Note: the PDK is modified. The flow below ran on ASAP7 with modified .lib files, in which the cells' delays, pin capacitances and power were randomly rescaled. The results are therefore not those of the original ASAP7. The other PDK files (.lef, .gds, wire RC) are unchanged.

===== src/rtl/mem_access_arbiter.sv =====
// mem_access_arbiter: round-robin fetch/data arbiter sequencing MAR load, RAM strobes with
// programmable wait states, and single-cycle acknowledge back to the served requester.
module mem_access_arbiter #(
   parameter int AW          = 8,
   parameter int DW          = 16,
   parameter int WAIT_CYCLES = 1
) (
   input  logic          clk,
   input  logic          rst,
   input  logic          f_req,
   input  logic [AW-1:0] f_addr,
   input  logic          d_req,
   input  logic          d_we,
   input  logic [AW-1:0] d_addr,
   input  logic [DW-1:0] d_wdata,
   output logic          f_ack,
   output logic          d_ack,
   output logic [DW-1:0] rdata,
   output logic          busy,
   output logic [AW-1:0] mar_addr,
   output logic          en_mar,
   output logic          ram_re,
   output logic          ram_we,
   output logic [DW-1:0] ram_wdata,
   input  logic [DW-1:0] ram_rdata
);
   typedef enum logic [1:0] {IDLE, LOAD, ACC, RESP} state_t;
   state_t        state_q, state_d;
   logic [3:0]    cnt_q, cnt_d;
   logic          sel_q, sel_d, last_q, last_d, we_q, we_d, gd;
   logic [AW-1:0] addr_q, addr_d;
   logic [DW-1:0] wdata_q, wdata_d, rdata_q, rdata_d;
   logic          f_ack_q, f_ack_d, d_ack_q, d_ack_d, busy_q, busy_d;
   logic          en_mar_q, en_mar_d, ram_re_q, ram_re_d, ram_we_q, ram_we_d;
   // sel/last_grant: 1 = data requester, 0 = fetch requester
   assign gd = d_req & (~f_req | ~last_q);
   always_comb begin
      state_d = state_q;
      cnt_d   = cnt_q;
      sel_d   = sel_q;
      last_d  = last_q;
      we_d    = we_q;
      addr_d  = addr_q;
      wdata_d = wdata_q;
      rdata_d = rdata_q;
      case (state_q)
         IDLE: if (f_req | d_req) begin
            state_d = LOAD;
            sel_d   = gd;
            last_d  = gd;
            we_d    = gd & d_we;
            addr_d  = gd ? d_addr : f_addr;
            wdata_d = gd ? d_wdata : '0;
         end
         LOAD: begin
            state_d = ACC;
            cnt_d   = 4'(WAIT_CYCLES - 1);
         end
         ACC: if (cnt_q == 4'd0) begin
            state_d = RESP;
            rdata_d = we_q ? rdata_q : ram_rdata;
         end else cnt_d = cnt_q - 4'd1;
         RESP: state_d = IDLE;
      endcase
      en_mar_d = state_d == LOAD;
      ram_re_d = state_d == ACC & ~we_d;
      ram_we_d = state_d == ACC & we_d;
      f_ack_d  = state_d == RESP & ~sel_d;
      d_ack_d  = state_d == RESP & sel_d;
      busy_d   = state_d != IDLE;
   end
   always_ff @(posedge clk or negedge rst) begin
      if (!rst) begin
         state_q  <= IDLE;
         cnt_q    <= '0;
         sel_q    <= 1'b0;
         last_q   <= 1'b1;
         we_q     <= 1'b0;
         addr_q   <= '0;
         wdata_q  <= '0;
         rdata_q  <= '0;
         en_mar_q <= 1'b0;
         ram_re_q <= 1'b0;
         ram_we_q <= 1'b0;
         f_ack_q  <= 1'b0;
         d_ack_q  <= 1'b0;
         busy_q   <= 1'b0;
      end else begin
         state_q  <= state_d;
         cnt_q    <= cnt_d;
         sel_q    <= sel_d;
         last_q   <= last_d;
         we_q     <= we_d;
         addr_q   <= addr_d;
         wdata_q  <= wdata_d;
         rdata_q  <= rdata_d;
         en_mar_q <= en_mar_d;
         ram_re_q <= ram_re_d;
         ram_we_q <= ram_we_d;
         f_ack_q  <= f_ack_d;
         d_ack_q  <= d_ack_d;
         busy_q   <= busy_d;
      end
   end
   assign f_ack     = f_ack_q;
   assign d_ack     = d_ack_q;
   assign rdata     = rdata_q;
   assign busy      = busy_q;
   assign mar_addr  = addr_q;
   assign en_mar    = en_mar_q;
   assign ram_re    = ram_re_q;
   assign ram_we    = ram_we_q;
   assign ram_wdata = wdata_q;
endmodule


===== config.mk =====
export PLATFORM = asap7
export DESIGN_NAME = mem_access_arbiter
export DESIGN_NICKNAME = d
export VERILOG_FILES = /design/src/rtl/mem_access_arbiter.sv
export SDC_FILE = /design/constraint.sdc
export NUM_CORES = 1
export LEC_CHECK = 0
export ABC_AREA = 1
export BC_NLDM_LIB_FILES = /design/modified/asap7sc7p5t_AO_RVT_FF_nldm_211120.lib /design/modified/asap7sc7p5t_INVBUF_RVT_FF_nldm_220122.lib /design/modified/asap7sc7p5t_OA_RVT_FF_nldm_211120.lib /design/modified/asap7sc7p5t_SIMPLE_RVT_FF_nldm_211120.lib /design/modified/asap7sc7p5t_SEQ_RVT_FF_nldm_220123.lib
export BUFFER_PORTS_ARGS = -buffer_cell BUFx2_ASAP7_75t_R
export CORE_UTILIZATION = 52
export CORNER = BC
export CTS_CLUSTER_DIAMETER = 5
export DETAILED_ROUTE_END_ITERATION = 16
export GPL_TIMING_DRIVEN = 1
export PLACE_DENSITY = 0.89
export SKIP_LAST_GASP = 1
export SYNTH_ARGS = -nofsm -noshare
export SYNTH_HDL_FRONTEND = slang
export SYNTH_SLANG_ARGS = --single-unit

===== constraint.sdc =====
# times in ps, capacitances in fF
create_clock -name clk -period 180 [get_ports clk]
set_input_delay 18 -clock clk [delete_from_list [all_inputs] [get_ports clk]]
set_output_delay 18 -clock clk [all_outputs]
set_load 5 [all_outputs]

===== asap7_excerpts/config.mk =====
# Excerpt of asap7/config.mk
# The design's config.mk overrides what is set with ?=.
export DONT_USE_CELLS          = *x1p*_ASAP7* *xp*_ASAP7*
export DONT_USE_CELLS          += SDF* ICG*
export IO_PLACER_H             ?= M4
export IO_PLACER_V             ?= M5
export PLACE_DENSITY ?= 0.60
export MIN_ROUTING_LAYER       ?= M2
export MIN_CLK_ROUTING_LAYER   ?= M4
export MAX_ROUTING_LAYER       ?= M7

===== asap7_excerpts/tech.lef =====
# Excerpt of asap7/lef/asap7_tech_1x_201209.lef
LAYER M1
  TYPE ROUTING ;
  DIRECTION VERTICAL ;
  PITCH 0.036 ;
  WIDTH 0.018 ;
END M1
LAYER M2
  TYPE ROUTING ;
  DIRECTION HORIZONTAL ;
  WIDTH 0.018 ;
  PITCH 0.045 0.036 ;
END M2
LAYER M3
  TYPE ROUTING ;
  DIRECTION VERTICAL ;
  PITCH 0.036 ;
  WIDTH 0.018 ;
END M3
LAYER M4
  TYPE ROUTING ;
  DIRECTION HORIZONTAL ;
  PITCH 0.048 ;
  WIDTH 0.024 ;
END M4
LAYER M5
  TYPE ROUTING ;
  DIRECTION VERTICAL ;
  PITCH 0.048 ;
  WIDTH 0.024 ;
END M5
LAYER M6
  TYPE ROUTING ;
  DIRECTION HORIZONTAL ;
  PITCH 0.064 ;
  WIDTH 0.032 ;
END M6
LAYER M7
  TYPE ROUTING ;
  DIRECTION VERTICAL ;
  PITCH 0.064 ;
  WIDTH 0.032 ;
  TYPE ROUTING ;
  DIRECTION VERTICAL ;
END M7
# Excerpt of asap7/lef/asap7sc7p5t_28_R_1x_220121a.lef
SITE asap7sc7p5t
  CLASS CORE ;
  SIZE 0.054 BY 0.270 ;
END asap7sc7p5t

===== asap7_excerpts/setRC.tcl =====
# Excerpt of asap7/setRC.tcl
# Resistance in kohm and capacitance in fF, per um of wire. Final timing uses extracted values instead.
set_layer_rc -layer M2 -resistance 4.62311E-02 -capacitance 1.84542E-01
set_layer_rc -layer M3 -resistance 3.63251E-02 -capacitance 1.53955E-01
set_layer_rc -layer M4 -resistance 2.03083E-02 -capacitance 1.89434E-01
set_layer_rc -layer M5 -resistance 1.93005E-02 -capacitance 1.71593E-01
set_layer_rc -layer M6 -resistance 1.18619E-02 -capacitance 1.76146E-01
set_layer_rc -layer M7 -resistance 1.25311E-02 -capacitance 1.47030E-01
set_wire_rc -signal -resistance 3.23151E-02 -capacitance 1.73323E-01
set_wire_rc -clock -resistance 5.13971E-02 -capacitance 1.44549E-01

===== asap7_excerpts/modified/cells.lib =====
/* modified .lib: these are not the original PDK's values */
/* Excerpt of the modified library that the flow read. Cells: for some kinds of gate, the type with
   the most total area after synthesis of the first run. It also covers part of the worst setup path
   after synthesis of the first run. Delay tables are given for some arcs of that path, cut to the
   rows and columns near its slews and loads. Of an arc's conditions, only those that set its delay
   on the path are kept. Further tables are examples, with their first few index points only. Units
   and nominal conditions, the same in each file, are given once. Other cells, attributes and tables
   are omitted. */
/* /design/modified/asap7sc7p5t_AO_RVT_FF_nldm_211120.lib (modified) */
library (asap7sc7p5t_AO_RVT_FF_nldm_211120) {
  delay_model : table_lookup;
  capacitive_load_unit (1,ff);
  leakage_power_unit : "1pW";
  time_unit : "1ps";
  voltage_unit : "1V";
  input_threshold_pct_fall : 50;
  input_threshold_pct_rise : 50;
  nom_voltage : 0.77;
  output_threshold_pct_fall : 50;
  output_threshold_pct_rise : 50;
  slew_lower_threshold_pct_fall : 10;
  slew_lower_threshold_pct_rise : 10;
  slew_upper_threshold_pct_fall : 90;
  slew_upper_threshold_pct_rise : 90;
  lu_table_template (delay_template_7x7_x1) {
    variable_1 : input_net_transition;
    variable_2 : total_output_net_capacitance;
  }
  cell (AO22x1_ASAP7_75t_R) {
    area : 0.13122;
    leakage_power () {
      value : 170.35;
    }
    pin (Y) {
      direction : output;
      function : "(A1 * A2) + (B1 * B2)";
      timing () {
        related_pin : "A1";
        timing_sense : positive_unate;
        timing_type : combinational;
        cell_rise (delay_template_7x7_x1) {
          index_1 ("5, 10");
          index_2 ("0.72, 1.44");
          values ( \
            "13.1045, 15.2", \
            "13.9164, 16.0092" \
          );
        }
      }
    }
    pin (A1) {
      direction : input;
      capacitance : 0.535506;
    }
    pin (A2) {
      direction : input;
      capacitance : 0.58191;
    }
    pin (B1) {
      direction : input;
      capacitance : 0.566937;
    }
    pin (B2) {
      direction : input;
      capacitance : 0.601306;
    }
  }
}
/* /design/modified/asap7sc7p5t_INVBUF_RVT_FF_nldm_220122.lib (modified) */
library (asap7sc7p5t_INVBUF_RVT_FF_nldm_211120) {
  lu_table_template (delay_template_7x7_x1) {
    variable_1 : input_net_transition;
    variable_2 : total_output_net_capacitance;
  }
  power_lut_template (power_template_7x7_x1) {
    variable_1 : input_transition_time;
    variable_2 : total_output_net_capacitance;
  }
  cell (BUFx12f_ASAP7_75t_R) {
    area : 0.26244;
    pin (Y) {
      direction : output;
      function : "A";
      timing () {
        related_pin : "A";
        timing_sense : positive_unate;
        timing_type : combinational;
        cell_rise (delay_template_7x7_x1) {
          index_1 ("40, 80");
          index_2 ("11.52, 23.04");
          values ( \
            "21.3072, 24.6201", \
            "25.8486, 29.2079" \
          );
        }
      }
    }
    pin (A) {
      direction : input;
      capacitance : 2.86193;
    }
  }
  cell (BUFx6f_ASAP7_75t_R) {
    area : 0.1458;
    leakage_power () {
      value : 341.818;
    }
    pin (Y) {
      direction : output;
      function : "A";
    }
    pin (A) {
      direction : input;
      capacitance : 1.46648;
    }
  }
  cell (INVx1_ASAP7_75t_R) {
    area : 0.04374;
    leakage_power () {
      value : 72.0818;
    }
    pin (Y) {
      direction : output;
      function : "!A";
      timing () {
        related_pin : "A";
        timing_sense : negative_unate;
        timing_type : combinational;
        cell_rise (delay_template_7x7_x1) {
          index_1 ("5, 10, 20");
          index_2 ("0.72, 1.44, 2.88");
          values ( \
            "4.58177, 6.32393, 9.73535", \
            "5.88563, 7.80744, 11.2035", \
            "7.73084, 10.2836, 14.3061" \
          );
        }
      }
      internal_power () {
        related_pin : "A";
        rise_power (power_template_7x7_x1) {
          index_1 ("5, 10");
          index_2 ("0.72, 1.44");
          values ( \
            "0.10928, 0.112548", \
            "0.105218, 0.107185" \
          );
        }
      }
    }
    pin (A) {
      direction : input;
      capacitance : 0.772599;
    }
  }
}
/* /design/modified/asap7sc7p5t_OA_RVT_FF_nldm_211120.lib (modified) */
library (asap7sc7p5t_OA_RVT_FF_nldm_211120) {
  lu_table_template (delay_template_7x7_x1) {
    variable_1 : input_net_transition;
    variable_2 : total_output_net_capacitance;
  }
  power_lut_template (power_template_7x7_x1) {
    variable_1 : input_transition_time;
    variable_2 : total_output_net_capacitance;
  }
  cell (OAI21x1_ASAP7_75t_R) {
    area : 0.11664;
    leakage_power () {
      value : 225.274;
    }
    pin (Y) {
      direction : output;
      function : "(!A1 * !A2) + (!B)";
      timing () {
        related_pin : "B";
        timing_sense : negative_unate;
        timing_type : combinational;
        when : "(!A1 * A2)";
        cell_rise (delay_template_7x7_x1) {
          index_1 ("5, 10, 20");
          index_2 ("0.72, 1.44, 2.88");
          values ( \
            "3.34132, 4.10267, 5.60404", \
            "4.27007, 5.23735, 6.83905", \
            "5.55682, 6.87248, 8.96517" \
          );
        }
      }
      internal_power () {
        related_pin : "B";
        when : "(!A1 * A2)";
        rise_power (power_template_7x7_x1) {
          index_1 ("5, 10, 20");
          index_2 ("0.72, 1.44, 2.88");
          values ( \
            "0.470748, 0.47985, 0.49251", \
            "0.459842, 0.465335, 0.47694", \
            "0.459972, 0.464141, 0.468484" \
          );
        }
      }
    }
    pin (A1) {
      direction : input;
      capacitance : 1.62337;
    }
    pin (A2) {
      direction : input;
      capacitance : 1.41339;
    }
    pin (B) {
      direction : input;
      capacitance : 1.80635;
    }
  }
}
/* /design/modified/asap7sc7p5t_SIMPLE_RVT_FF_nldm_211120.lib (modified) */
library (asap7sc7p5t_SIMPLE_RVT_FF_nldm_250407) {
  lu_table_template (delay_template_7x7) {
    variable_1 : input_net_transition;
    variable_2 : total_output_net_capacitance;
  }
  cell (AND2x2_ASAP7_75t_R) {
    area : 0.08748;
    cell_leakage_power : 127.945;
    leakage_power () {
      value : 127.945;
    }
    pin (Y) {
      direction : output;
      function : "(A * B)";
      timing () {
        related_pin : "A";
        timing_sense : positive_unate;
        timing_type : combinational;
        cell_rise (delay_template_7x7) {
          index_1 ("5, 10, 20");
          index_2 ("1.44, 2.88, 5.76");
          values ( \
            "14.3666, 16.8266, 21.0701", \
            "15.3255, 17.7832, 22.0211", \
            "17.0369, 19.5076, 23.758" \
          );
        }
      }
    }
    pin (A) {
      direction : input;
      capacitance : 0.576838;
    }
    pin (B) {
      direction : input;
      capacitance : 0.588551;
    }
  }
  cell (NAND2x1_ASAP7_75t_R) {
    area : 0.08748;
    cell_leakage_power : 120.488;
    leakage_power () {
      value : 120.488;
    }
    pin (Y) {
      direction : output;
      function : "(!A) + (!B)";
    }
    pin (A) {
      direction : input;
      capacitance : 1.04661;
    }
    pin (B) {
      direction : input;
      capacitance : 1.04813;
    }
  }
  cell (NAND2x2_ASAP7_75t_R) {
    area : 0.1458;
    pin (Y) {
      direction : output;
      function : "(!A) + (!B)";
      timing () {
        related_pin : "A";
        timing_sense : negative_unate;
        timing_type : combinational;
        cell_rise (delay_template_7x7) {
          index_1 ("10, 20, 40");
          index_2 ("2.88, 5.76, 11.52, 23.04");
          values ( \
            "11.8336, 15.9327, 23.9656, 39.8872", \
            "15.2411, 19.5176, 27.5756, 43.5281", \
            "20.2823, 25.8589, 34.8577, 50.8352" \
          );
        }
      }
    }
    pin (A) {
      direction : input;
      capacitance : 2.03612;
    }
    pin (B) {
      direction : input;
      capacitance : 2.15511;
    }
  }
  cell (NOR2x1_ASAP7_75t_R) {
    area : 0.08748;
    cell_leakage_power : 62.8459;
    leakage_power () {
      value : 62.8459;
    }
    pin (Y) {
      direction : output;
      function : "(!A * !B)";
    }
    pin (A) {
      direction : input;
      capacitance : 1.25286;
    }
    pin (B) {
      direction : input;
      capacitance : 1.26982;
    }
  }
  cell (NOR2x2_ASAP7_75t_R) {
    area : 0.1458;
    pin (Y) {
      direction : output;
      function : "(!A * !B)";
      timing () {
        related_pin : "B";
        timing_sense : negative_unate;
        timing_type : combinational;
        cell_fall (delay_template_7x7) {
          index_1 ("10, 20, 40");
          index_2 ("5.76, 11.52");
          values ( \
            "10.2966, 15.8315", \
            "12.7549, 18.37", \
            "16.3076, 23.2661" \
          );
        }
      }
    }
    pin (A) {
      direction : input;
      capacitance : 2.42456;
    }
    pin (B) {
      direction : input;
      capacitance : 2.56057;
    }
  }
  cell (TIEHIx1_ASAP7_75t_R) {
    area : 0.04374;
    cell_leakage_power : 1.27132;
    leakage_power () {
      value : 1.27132;
    }
    pin (H) {
      direction : output;
      function : "1";
    }
  }
  cell (XOR2x2_ASAP7_75t_R) {
    area : 0.16038;
    cell_leakage_power : 184.532;
    leakage_power () {
      value : 184.532;
    }
    pin (Y) {
      direction : output;
      function : "(A * !B) + (!A * B)";
      timing () {
        related_pin : "A";
        timing_sense : non_unate;
        timing_type : combinational;
        cell_rise (delay_template_7x7) {
          index_1 ("5, 10, 20");
          index_2 ("1.44, 2.88, 5.76");
          values ( \
            "16.6643, 18.5294, 21.7042", \
            "17.7229, 19.5909, 22.7651", \
            "19.5638, 21.4334, 24.6096" \
          );
        }
      }
    }
    pin (A) {
      direction : input;
      capacitance : 1.15516;
    }
    pin (B) {
      direction : input;
      capacitance : 1.25482;
    }
  }
}
/* /design/modified/asap7sc7p5t_SEQ_RVT_FF_nldm_220123.lib (modified) */
library (asap7sc7p5t_SEQ_RVT_FF_nldm_220123) {
  lu_table_template (delay_template_7x7) {
    variable_1 : input_net_transition;
    variable_2 : total_output_net_capacitance;
  }
  power_lut_template (passive_power_template_7x1) {
    variable_1 : input_transition_time;
  }
  cell (DFFASRHQNx1_ASAP7_75t_R) {
    area : 0.37908;
    leakage_power () {
      value : 232.619;
    }
    pin (QN) {
      direction : output;
      function : "IQN";
      timing () {
        related_pin : "CLK";
        timing_sense : non_unate;
        timing_type : rising_edge;
        cell_fall (delay_template_7x7) {
          index_1 ("5, 10");
          index_2 ("5.76, 11.52");
          values ( \
            "50.7509, 64.7331", \
            "52.1324, 66.1141" \
          );
        }
      }
    }
    pin (CLK) {
      direction : input;
      capacitance : 0.518247;
      internal_power () {
        when : "(!D * !RESETN * !SETN * !QN)";
        rise_power (passive_power_template_7x1) {
          index_1 ("5, 10");
          values ( \
            "0.22746, 0.224169" \
          );
        }
      }
    }
    pin (D) {
      direction : input;
      capacitance : 0.642132;
    }
    pin (RESETN) {
      direction : input;
      capacitance : 0.826996;
    }
    pin (SETN) {
      direction : input;
      capacitance : 1.19939;
    }
    ff (IQN,IQNN) {
      clear : "!SETN";
      clocked_on : "CLK";
      next_state : "!D";
      preset : "!RESETN";
    }
  }
}

# results with the modified .lib
* Cells and area after synthesis of the first run, for the excerpt's cell types
Instances and area:
- DFFASRHQNx1 | number 55, area 20.849 µm²
- OAI21x1 | number 45, area 5.249 µm²
- INVx1 | number 78, area 3.412 µm²
- AO22x1 | number 15, area 1.968 µm²
- NOR2x1 | number 16, area 1.400 µm²
- NAND2x1 | number 12, area 1.050 µm²
- NAND2x2 | number 5, area 0.729 µm²
- XOR2x2 | number 2, area 0.321 µm²
- BUFx6f | number 2, area 0.292 µm²
- NOR2x2 | number 2, area 0.292 µm²
- BUFx12f | number 1, area 0.262 µm²
- AND2x2 | number 1, area 0.087 µm²
- TIEHIx1 | number 1, area 0.044 µm²
- other types (11) | number 27, area 3.149 µm²
- all cells | number 262, area 39.104 µm²

* Worst setup path after synthesis of the first run, arc by arc
OpenSTA, ideal clock, no wires.
Start of the path: kind register to register, clock arrival at the launching flip-flop 0.0 ps
Arcs:
- DFFASRHQNx1 | pins CLK to QN, edges rise to fall, slew at the input 0.0 ps, fanout 5, load capacitance 6.35 fF, cell delay 50.8 ps
- NAND2x2 | pins A to Y, edges fall to rise, slew at the input 38.8 ps, fanout 2, load capacitance 3.63 fF, cell delay 21.4 ps
- NOR2x2 | pins B to Y, edges rise to fall, slew at the input 24.1 ps, fanout 5, load capacitance 8.64 fF, cell delay 16.4 ps
- NAND2x2 | pins A to Y, edges fall to rise, slew at the input 23.0 ps, fanout 9, load capacitance 14.16 fF, cell delay 32.3 ps
- BUFx12f | pins A to Y, edges rise to rise, slew at the input 51.0 ps, fanout 10, load capacitance 13.71 fF, cell delay 23.2 ps
- OAI21x1 | pins A2 to Y, edges rise to fall, slew at the input 12.9 ps, fanout 1, load capacitance 1.81 fF, cell delay 7.3 ps
- OAI21x1 | pins B to Y, edges fall to rise, slew at the input 14.2 ps, fanout 1, load capacitance 0.64 fF, cell delay 4.7 ps
End of the path: arrival 156.1 ps, data required time 166.7 ps, setup slack 10.5 ps

# results with the modified .lib
==> results of run 1 <==
power breakdown:
part	total [mW]	internal (mW)	switching, mW	leakage (nW)
combinational	1.71	0.605	1.10	29.5
clock	0.237	0.0811	0.156	0.773
sequential	0.592	0.498	0.0941	7.49
total	2.54	1.18	1.35	37.7
layout by cell type, fill, tap and decap left out:
cell and n:
AND2x2 1, AO21x1 10, AO22x1 15, AOI21x1 3, BUFx2 196, BUFx3 11, BUFx6f 1, BUFx8 1
DFFASRHQNx1 55, INVx1 78, INVx3 2, INVx5 1, NAND2x1 12, NAND2x2 5, NAND3x1 1, NAND3x2 1
NOR2x1 16, NOR2x2 2, NOR3x2 1, OAI21x1 45, OAI22x1 3, TIEHIx1 55, XNOR2x2 1, XOR2x2 2
flip-flops by register name, indices dropped and copies added, names as in the netlist:
| signal | count |
|---|---|
| busy | 1 |
| f_ack | 1 |
| ram_re | 1 |
| we_q | 1 |
| ram_wdata | 16 |
| d_ack | 1 |
| sel_q | 1 |
| rdata | 16 |
| en_mar | 1 |
| ram_we | 1 |
| last_q | 1 |
| mar_addr | 8 |
| cnt_q | 4 |
| state_q | 2 |
cells by family after synthesis:
family                 after synthesis  synth area share [%]
AO/OA/AOI/OAI                       76                  22.7
buffers and inverters               88                  11.6
XOR/XNOR                             3                  1.23
AND/OR/NAND/NOR                     39                  11.0
other                                1                 0.112
flip-flops                          55                  53.3
final timing paths:
path / cells after the start / to / startpoint
max: 6 / rdata[8]$_DFFE_PN0P_ / state_q[0]$_DFF_PN0_
min: 5 / last_q$_DFFE_PN1P_ / d_req
max reg2reg: 6 / rdata[8]$_DFFE_PN0P_ / state_q[0]$_DFF_PN0_
min reg2reg: 1 / sel_q$_DFF_PN0_ / sel_q$_DFF_PN0_
max in group asynchronous: 5 / ram_we$_DFF_PN0_ / rst
min in group asynchronous: 4 / last_q$_DFFE_PN1P_ / rst
area by class of cell:
type / count / area [µm²]
Sequential cell: 55 / 20.8
Timing Repair Buffer: 203 / 15.0
Fill cell: 271 / 14.4
Multi-Input combinational cell: 118 / 13.7
Inverter: 79 / 3.48
Tie cell: 55 / 2.41
Tap cell: 62 / 1.81
Clock buffer: 6 / 0.539
Clock inverter: 2 / 0.175
worst max-delay path, stage by stage (launching register included):
cell	delay, ps
DFFASRHQNx1	53
INVx1	25
NOR3x2	19
NAND2x2	12
BUFx3	27
OAI21x1	10
OAI21x1	5
metal layers:
metal,up-vias,global-route usage (%),part of all wire (%)
M1,1246,-,-
M2,1739,23.1,32
M3,304,22.9,50
M4,43,3.64,15
M5,0,3.00,4.1
M6,0,0,0
M7,-,0,0
repair_timing:
item / in CTS / in global routing
setup buffers: 0 / 2
endpoints found under the setup margin: 0 / 7
hold endpoints to repair: 67 / 0
hold buffers: 93 / 0
==> results_dict.tcl, run 1 <==
set metrics [dict create \
    synth.most_common_cell "INVx1" \
    drive_gt1_share_pct 43.4 \
    synthCells 262 \
    synth_area_leaders "DFFASRHQNx1, OAI21x1, INVx1" \
    htree_levels 2 \
    grt_pass1_vias 3279 \
    syn2layout_area_growth_pct 48.2 \
    rsz0062_at_grt "no" \
    fp.coreArea_um2 72.3 \
    overflow 0 \
    worst_pin_slew_ps 101 \
    tns_ps 0 \
    hold_violations 0 \
    start_kind "flip-flop" \
    p_total_mw 2.54 \
    vdd_drop_max_uv 10900 \
    netlist_top_cells_count "INVx1, DFFASRHQNx1, OAI21x1" \
    dp_hpwl_um 580 \
    cts-root-to-sink-buffers 2 \
    instances_no_fill 580 \
    start_util_pct 54.1 \
    cp.required_ps 213 \
    fin_skew_ps 5.02 \
    finalNetCount 570 \
    power_density_nw_per_um2 43800 \
    holdWs_ps 3.34 \
    drt-initial-drc-count 67 \
    m2Wirelength_um 306 \
    diodes 0 \
    core.rowCount 31 \
    crit_path_max_fanout 10 \
    crit_type "flip-flop to flip-flop" \
    fmax_mhz 5970 \
    drv_slew 0 \
    dieArea_um2 114 \
    final_cell_area_um2 58.0 \
    detailedPlace.worstSlack_ps 16.4 \
    maxCapViolations 0 \
    drtPass1Iterations 4 \
    p_leak_nw 37.7 \
    dr_wl_m3_um 478 \
    dp_cells 477 \
    syn_area_per_cell_um2 0.149 \
    root_buffer "BUFx2" \
    vias 3332 \
    setup_viol 0 \
    wl_um 965 \
    cts_resized 0 \
    clk_pin_slew_worst_paths_ps 38 \
    async_flop_share_pct 100 \
    min_period_ps 168 \
    outcome "finished, final reports clean" \
    ys_seq_elements 55 \
    grt_max_degree 34 \
    die_h_um 10.7 \
    grt_first_pass_wirelength_mm 1.57 \
    crit_arrival_ps 201 \
    wl_per_cell_um 1.66 \
    globalplace.congestion 0.527 \
    syn_area_um2 39.1 \
    cts_buffers 5 \
    slew_headroom_pct 68.4 \
    dpl-instance-area_um2 50.3 \
    port_buffers 98 \
    antenna_left 0 \
    period_share_pct 93.1 \
    hold_class "input pin to flip-flop" \
    wl_m4_um 140 \
    die_x_um 10.7 \
    cts.sinks 55 \
    ios 99 \
    netlist.area_leader.share_pct 53.3 \
    synth_top_area_cell "DFFASRHQNx1" \
    grt_usage_pct 10.8 \
    cts_tree "done" \
    fin_ws_ps 12.4 \
    end_kind "flip-flop" \
    clk-insertion-delay-late_ps 46 \
    seq_area_frac_synth_pct 53.3 \
    utilization_pct 80.1 \
    yosys_warnings 1 \
    drc 0 \
    viasPerCell 5.74 \
    synth_flop_cell "DFFASRHQNx1" \
    synthDistinctLibCells 24 \
    r2r_slack_ps 12 \
]
No activity file was read; power rests on OpenSTA's default activity.
==> run 2, diff against run 1 <==
--- a/config.mk
+++ b/config.mk
@@ -14,6 +14,7 @@
 export DETAILED_ROUTE_END_ITERATION = 16
 export GPL_TIMING_DRIVEN = 1
 export PLACE_DENSITY = 0.89
+export RECOVER_POWER = 100
 export SKIP_LAST_GASP = 1
 export SYNTH_ARGS = -nofsm -noshare
 export SYNTH_HDL_FRONTEND = slang
# results with the modified .lib
==> results_dict.tcl, run 2 (same netlist as run 1, synthesis figures left out) <==
set metrics [dict create \
    outcome "finished, final reports clean" \
    antenna_left 0 \
    layout_common_cells "BUFx2, INVx1, DFFASRHQNx1, TIEHIx1, OAI21x1" \
    wl_m4_um 141 \
    start_kind "flip-flop" \
    htree_levels 2 \
    drive_gt1_share_pct 42.9 \
    drt-initial-drc-count 64 \
    tns_ps 0 \
    cts_resized 0 \
    drv_slew 0 \
    die_x_um 10.7 \
    port_buffers 98 \
    finalNetCount 570 \
    start_util_pct 54.1 \
    p_leak_nw 37.1 \
    end_kind "flip-flop" \
    vdd_drop_max_uv 10700 \
    vias 3350 \
    crit_path_max_fanout 8 \
    hold_violations 0 \
    clk_pin_slew_worst_paths_ps 38 \
    power_density_nw_per_um2 43700 \
    wl_per_cell_um 1.67 \
    cts_tree "done" \
    setup_viol 0 \
    ios 99 \
    viasPerCell 5.78 \
    grt_pass1_vias 3279 \
    worst_pin_slew_ps 101 \
    dp_cells 477 \
    holdWs_ps 3.07 \
    cts_buffers 5 \
    dpl-instance-area_um2 50.3 \
    rsz0062_at_grt "no" \
    globalplace.congestion 0.527 \
    root_buffer "BUFx2" \
    syn2layout_area_growth_pct 47.4 \
    grt_max_degree 34 \
    slew_headroom_pct 68.3 \
    cp.required_ps 213 \
    fin_ws_ps 8.56 \
    fmax_mhz 5830 \
    cts-root-to-sink-buffers 2 \
    min_period_ps 171 \
    fp.coreArea_um2 72.3 \
    maxUsedRoutingLayer "M5" \
    final_cell_area_um2 57.6 \
    period_share_pct 95.2 \
    crit_arrival_ps 204 \
    grt_first_pass_wirelength_mm 1.57 \
    core.rowCount 31 \
    dp_hpwl_um 580 \
    instances_no_fill 580 \
    diodes 0 \
    maxCapViolations 0 \
    final_common_cell "BUFx2" \
    drtPass1Iterations 4 \
    cts.sinks 55 \
    die_h_um 10.7 \
    grt_usage_pct 10.8 \
    hold_class "input pin to flip-flop" \
    fin_skew_ps 5.05 \
    overflow 0 \
    drc 0 \
    dieArea_um2 114 \
    crit_type "flip-flop to flip-flop" \
    wl_um 968 \
    p_total_mw 2.52 \
    utilization_pct 79.7 \
    m2Wirelength_um 306 \
    detailedPlace.worstSlack_ps 16.4 \
    dr_wl_m3_um 480 \
    clk-insertion-delay-late_ps 46 \
]
==> run 2: final cells by class <==
cell class | count | area [µm²]
fill | 277 | 14.7
clock inverter | 2 | 0.175
inverter | 79 | 3.48
tap | 62 | 1.81
clock buffer | 6 | 0.539
tie | 55 | 2.41
multi-input combinational | 118 | 13.5
timing repair buffer | 203 | 14.9
sequential | 55 | 20.8
==> run 2: timing repair <==
action                                  CTS  global route
hold endpoints to repair                 67             0
hold buffers                             93             0
endpoints found under the setup margin    0             7
setup buffers                             0             2
==> run 2: where the power goes <==
| part | internal, mW | total, mW | switching, mW |
|---|---|---|---|
| sequential | 0.498 | 0.589 | 0.0904 |
| clock | 0.0811 | 0.237 | 0.156 |
| combinational | 0.596 | 1.70 | 1.10 |
==> run 2: final timing paths <==
path / start / endpoint / slack [ps] / cells after the start
setup / recovery: cnt_q[2]$_DFFE_PN0P_ / rdata[15]$_DFFE_PN0P_ / 9 / 6
hold / removal: d_we / ram_we$_DFF_PN0_ / 3 / 4
hold reg to reg: sel_q$_DFF_PN0_ / sel_q$_DFF_PN0_ / 34 / 1
min in group asynchronous: rst / last_q$_DFFE_PN1P_ / 3 / 4
max in group asynchronous: rst / ram_we$_DFF_PN0_ / 119 / 5
setup reg to reg: cnt_q[2]$_DFFE_PN0P_ / rdata[15]$_DFFE_PN0P_ / 9 / 6
==> run 2: routing by layer <==
metal	track usage, %	vias up
M3	22.9	309
M1	-	1246
M5	3.00	0
M6	0	0
M4	3.64	45
M7	0	-
M2	23.1	1750
==> run 2: critical path, cell delays in order, from the launching register on <==
cell and delay (ps):
DFFASRHQNx1 53, INVx1 19, NOR2x2 18, NAND2x1 18
BUFx2 31, OAI21x1 10, OAI21x1 5
==> run 3, diff against run 2 <==
--- a/config.mk
+++ b/config.mk
@@ -15,6 +15,7 @@
 export GPL_TIMING_DRIVEN = 1
 export PLACE_DENSITY = 0.89
 export RECOVER_POWER = 100
+export REMOVE_ABC_BUFFERS = 1
 export SKIP_LAST_GASP = 1
 export SYNTH_ARGS = -nofsm -noshare
 export SYNTH_HDL_FRONTEND = slang
# results with the modified .lib
==> results_dict.tcl, run 3 (same netlist as run 1, synthesis figures left out) <==
set metrics [dict create \
    clk_pin_slew_worst_paths_ps 39 \
    dp_hpwl_um 596 \
    start_kind "flip-flop" \
    port_buffers 98 \
    root_buffer "BUFx2" \
    cts_resized 0 \
    vdd_drop_max_uv 10300 \
    antenna_left 0 \
    outcome "finished, final reports clean" \
    crit_path_max_fanout 7 \
    die_h_um 10.7 \
    rsz0062_at_grt "no" \
    hold_class "input pin to flip-flop" \
    m4_usage_pct 2.78 \
    crit_slowest_cell "DFFASRHQNx1" \
    overflow 0 \
    final_cell_area_um2 58.1 \
    vias 3279 \
    worst_pin_slew_ps 75.1 \
    n_fill_cell 274 \
    setup_viol 0 \
    drc 0 \
    end_kind "flip-flop" \
    cts.sinks 55 \
    grt_usage_pct 10.2 \
    p_total_mw 2.55 \
    cp_top_family "flip-flops" \
    p_leak_nw 38.0 \
    crit_top_cell "OAI21x1" \
    use_m2_pct 19.1 \
    wl_per_cell_um 1.56 \
    viasPerCell 5.62 \
    dieArea_um2 114 \
    fmax_mhz 5770 \
    min_period_ps 173 \
    top_usage_layer "M3" \
    power_density_nw_per_um2 43900 \
    cp.buffers_inverters 2 \
    slew_headroom_pct 76.5 \
    core.rowCount 31 \
    finalNetCount 573 \
    detailedPlace.worstSlack_ps 16.7 \
    cts-root-to-sink-buffers 2 \
    maxCapViolations 0 \
    slowest_delay_ps 55 \
    grt_first_pass_wirelength_mm 1.48 \
    ios 99 \
    diodes 0 \
    grt_max_degree 34 \
    fin_ws_ps 6.62 \
    final_common_cell "BUFx2" \
    crit_type "flip-flop to flip-flop" \
    start_util_pct 54.1 \
    fin_skew_ps 5.98 \
    drv_slew 0 \
    syn2layout_area_growth_pct 48.7 \
    clk-insertion-delay-late_ps 46 \
    period_share_pct 96.3 \
    hold_violations 0 \
    drtPass1Iterations 4 \
    dpl-instance-area_um2 50.8 \
    htree_levels 2 \
    layout_common_cells "BUFx2, INVx1, DFFASRHQNx1, TIEHIx1, OAI21x1" \
    cp.required_ps 213 \
    cts_buffers 5 \
    grt_pass1_vias 3341 \
    path_cells "BUFx2 > NOR3x2 > NAND2x2 > BUFx6f > OAI21x1 > OAI21x1" \
    drt-initial-drc-count 65 \
    fp.coreArea_um2 72.3 \
    wl_um 910 \
    crit_arrival_ps 207 \
    drive_gt1_share_pct 43.6 \
    globalplace.congestion 0.548 \
    m3_usage_pct 23.4 \
    die_x_um 10.7 \
    cts_tree "done" \
    utilization_pct 80.4 \
]
-- run 3: metrics by stage --
stage          instances  setup TNS [ps]  hold WS (ps)
4_1_cts              582               0          2.41
5_1_grt              583               0         0.225
2_1_floorplan        307           -22.0         -5.21
3_5_place_dp         481               0          30.7
6_report             583               0          1.83
3_3_place_gp         481               0          30.5
-- run 3: power breakdown --
| group | leakage, nW | switching, mW | total [mW] | internal, mW |
|---|---|---|---|---|
| clock | 0.773 | 0.157 | 0.239 | 0.0812 |
| combinational | 29.8 | 1.10 | 1.73 | 0.626 |
| sequential | 7.49 | 0.0905 | 0.589 | 0.498 |
| total | 38.0 | 1.35 | 2.55 | 1.21 |
-- run 3: repair_timing --
item / 4_1_cts / 5_1_grt
hold buffers: 93 / 0
setup endpoints to repair: 0 / 3
endpoints found under the hold margin: 63 / 0
setup buffers: 0 / 1
-- run 3: final timing paths --
| path | startpoint | to | slack, ps | cells after the start |
|---|---|---|---|---|
| min in group asynchronous | rst | last_q$_DFFE_PN1P_ | 5 | 4 |
| max reg2reg | state_q[1]$_DFF_PN0_ | rdata[12]$_DFFE_PN0P_ | 7 | 6 |
| max | state_q[1]$_DFF_PN0_ | rdata[12]$_DFFE_PN0P_ | 7 | 6 |
| min reg2reg | sel_q$_DFF_PN0_ | sel_q$_DFF_PN0_ | 34 | 1 |
| min | d_we | ram_we$_DFF_PN0_ | 2 | 4 |
| max in group asynchronous | rst | ram_re$_DFF_PN0_ | 123 | 5 |
-- run 3: metal layers --
| metal | up-vias | routed length [µm] | part of all wire (%) |
|---|---|---|---|
| M5 | 0 | 60 | 6.6 |
| M7 | - | 0 | 0 |
| M2 | 1750 | 272 | 30 |
| M6 | 0 | 0 | 0 |
| M4 | 58 | 89 | 9.8 |
| M3 | 219 | 487 | 54 |
| M1 | 1252 | - | - |
-- run 3: cell type report --
class	instances	area [µm²]	area share [%]
Clock buffer	6	0.539	0.928
Clock inverter	2	0.175	0.301
Inverter	79	3.48	5.99
Multi-Input combinational cell	118	13.6	23.4
Sequential cell	55	20.8	35.9
Tap cell	62	1.81	3.11
Tie cell	55	2.41	4.14
Timing Repair Buffer	206	15.3	26.3
-- run 3: worst reg2reg max path, delay by kind of cell, from the launching register on --
kind	cells	stage delay (ps)
buffers and inverters	2	50
AOI/OAI and AO/OA	2	15
and+or+nand+nor	2	44
DFF	1	55
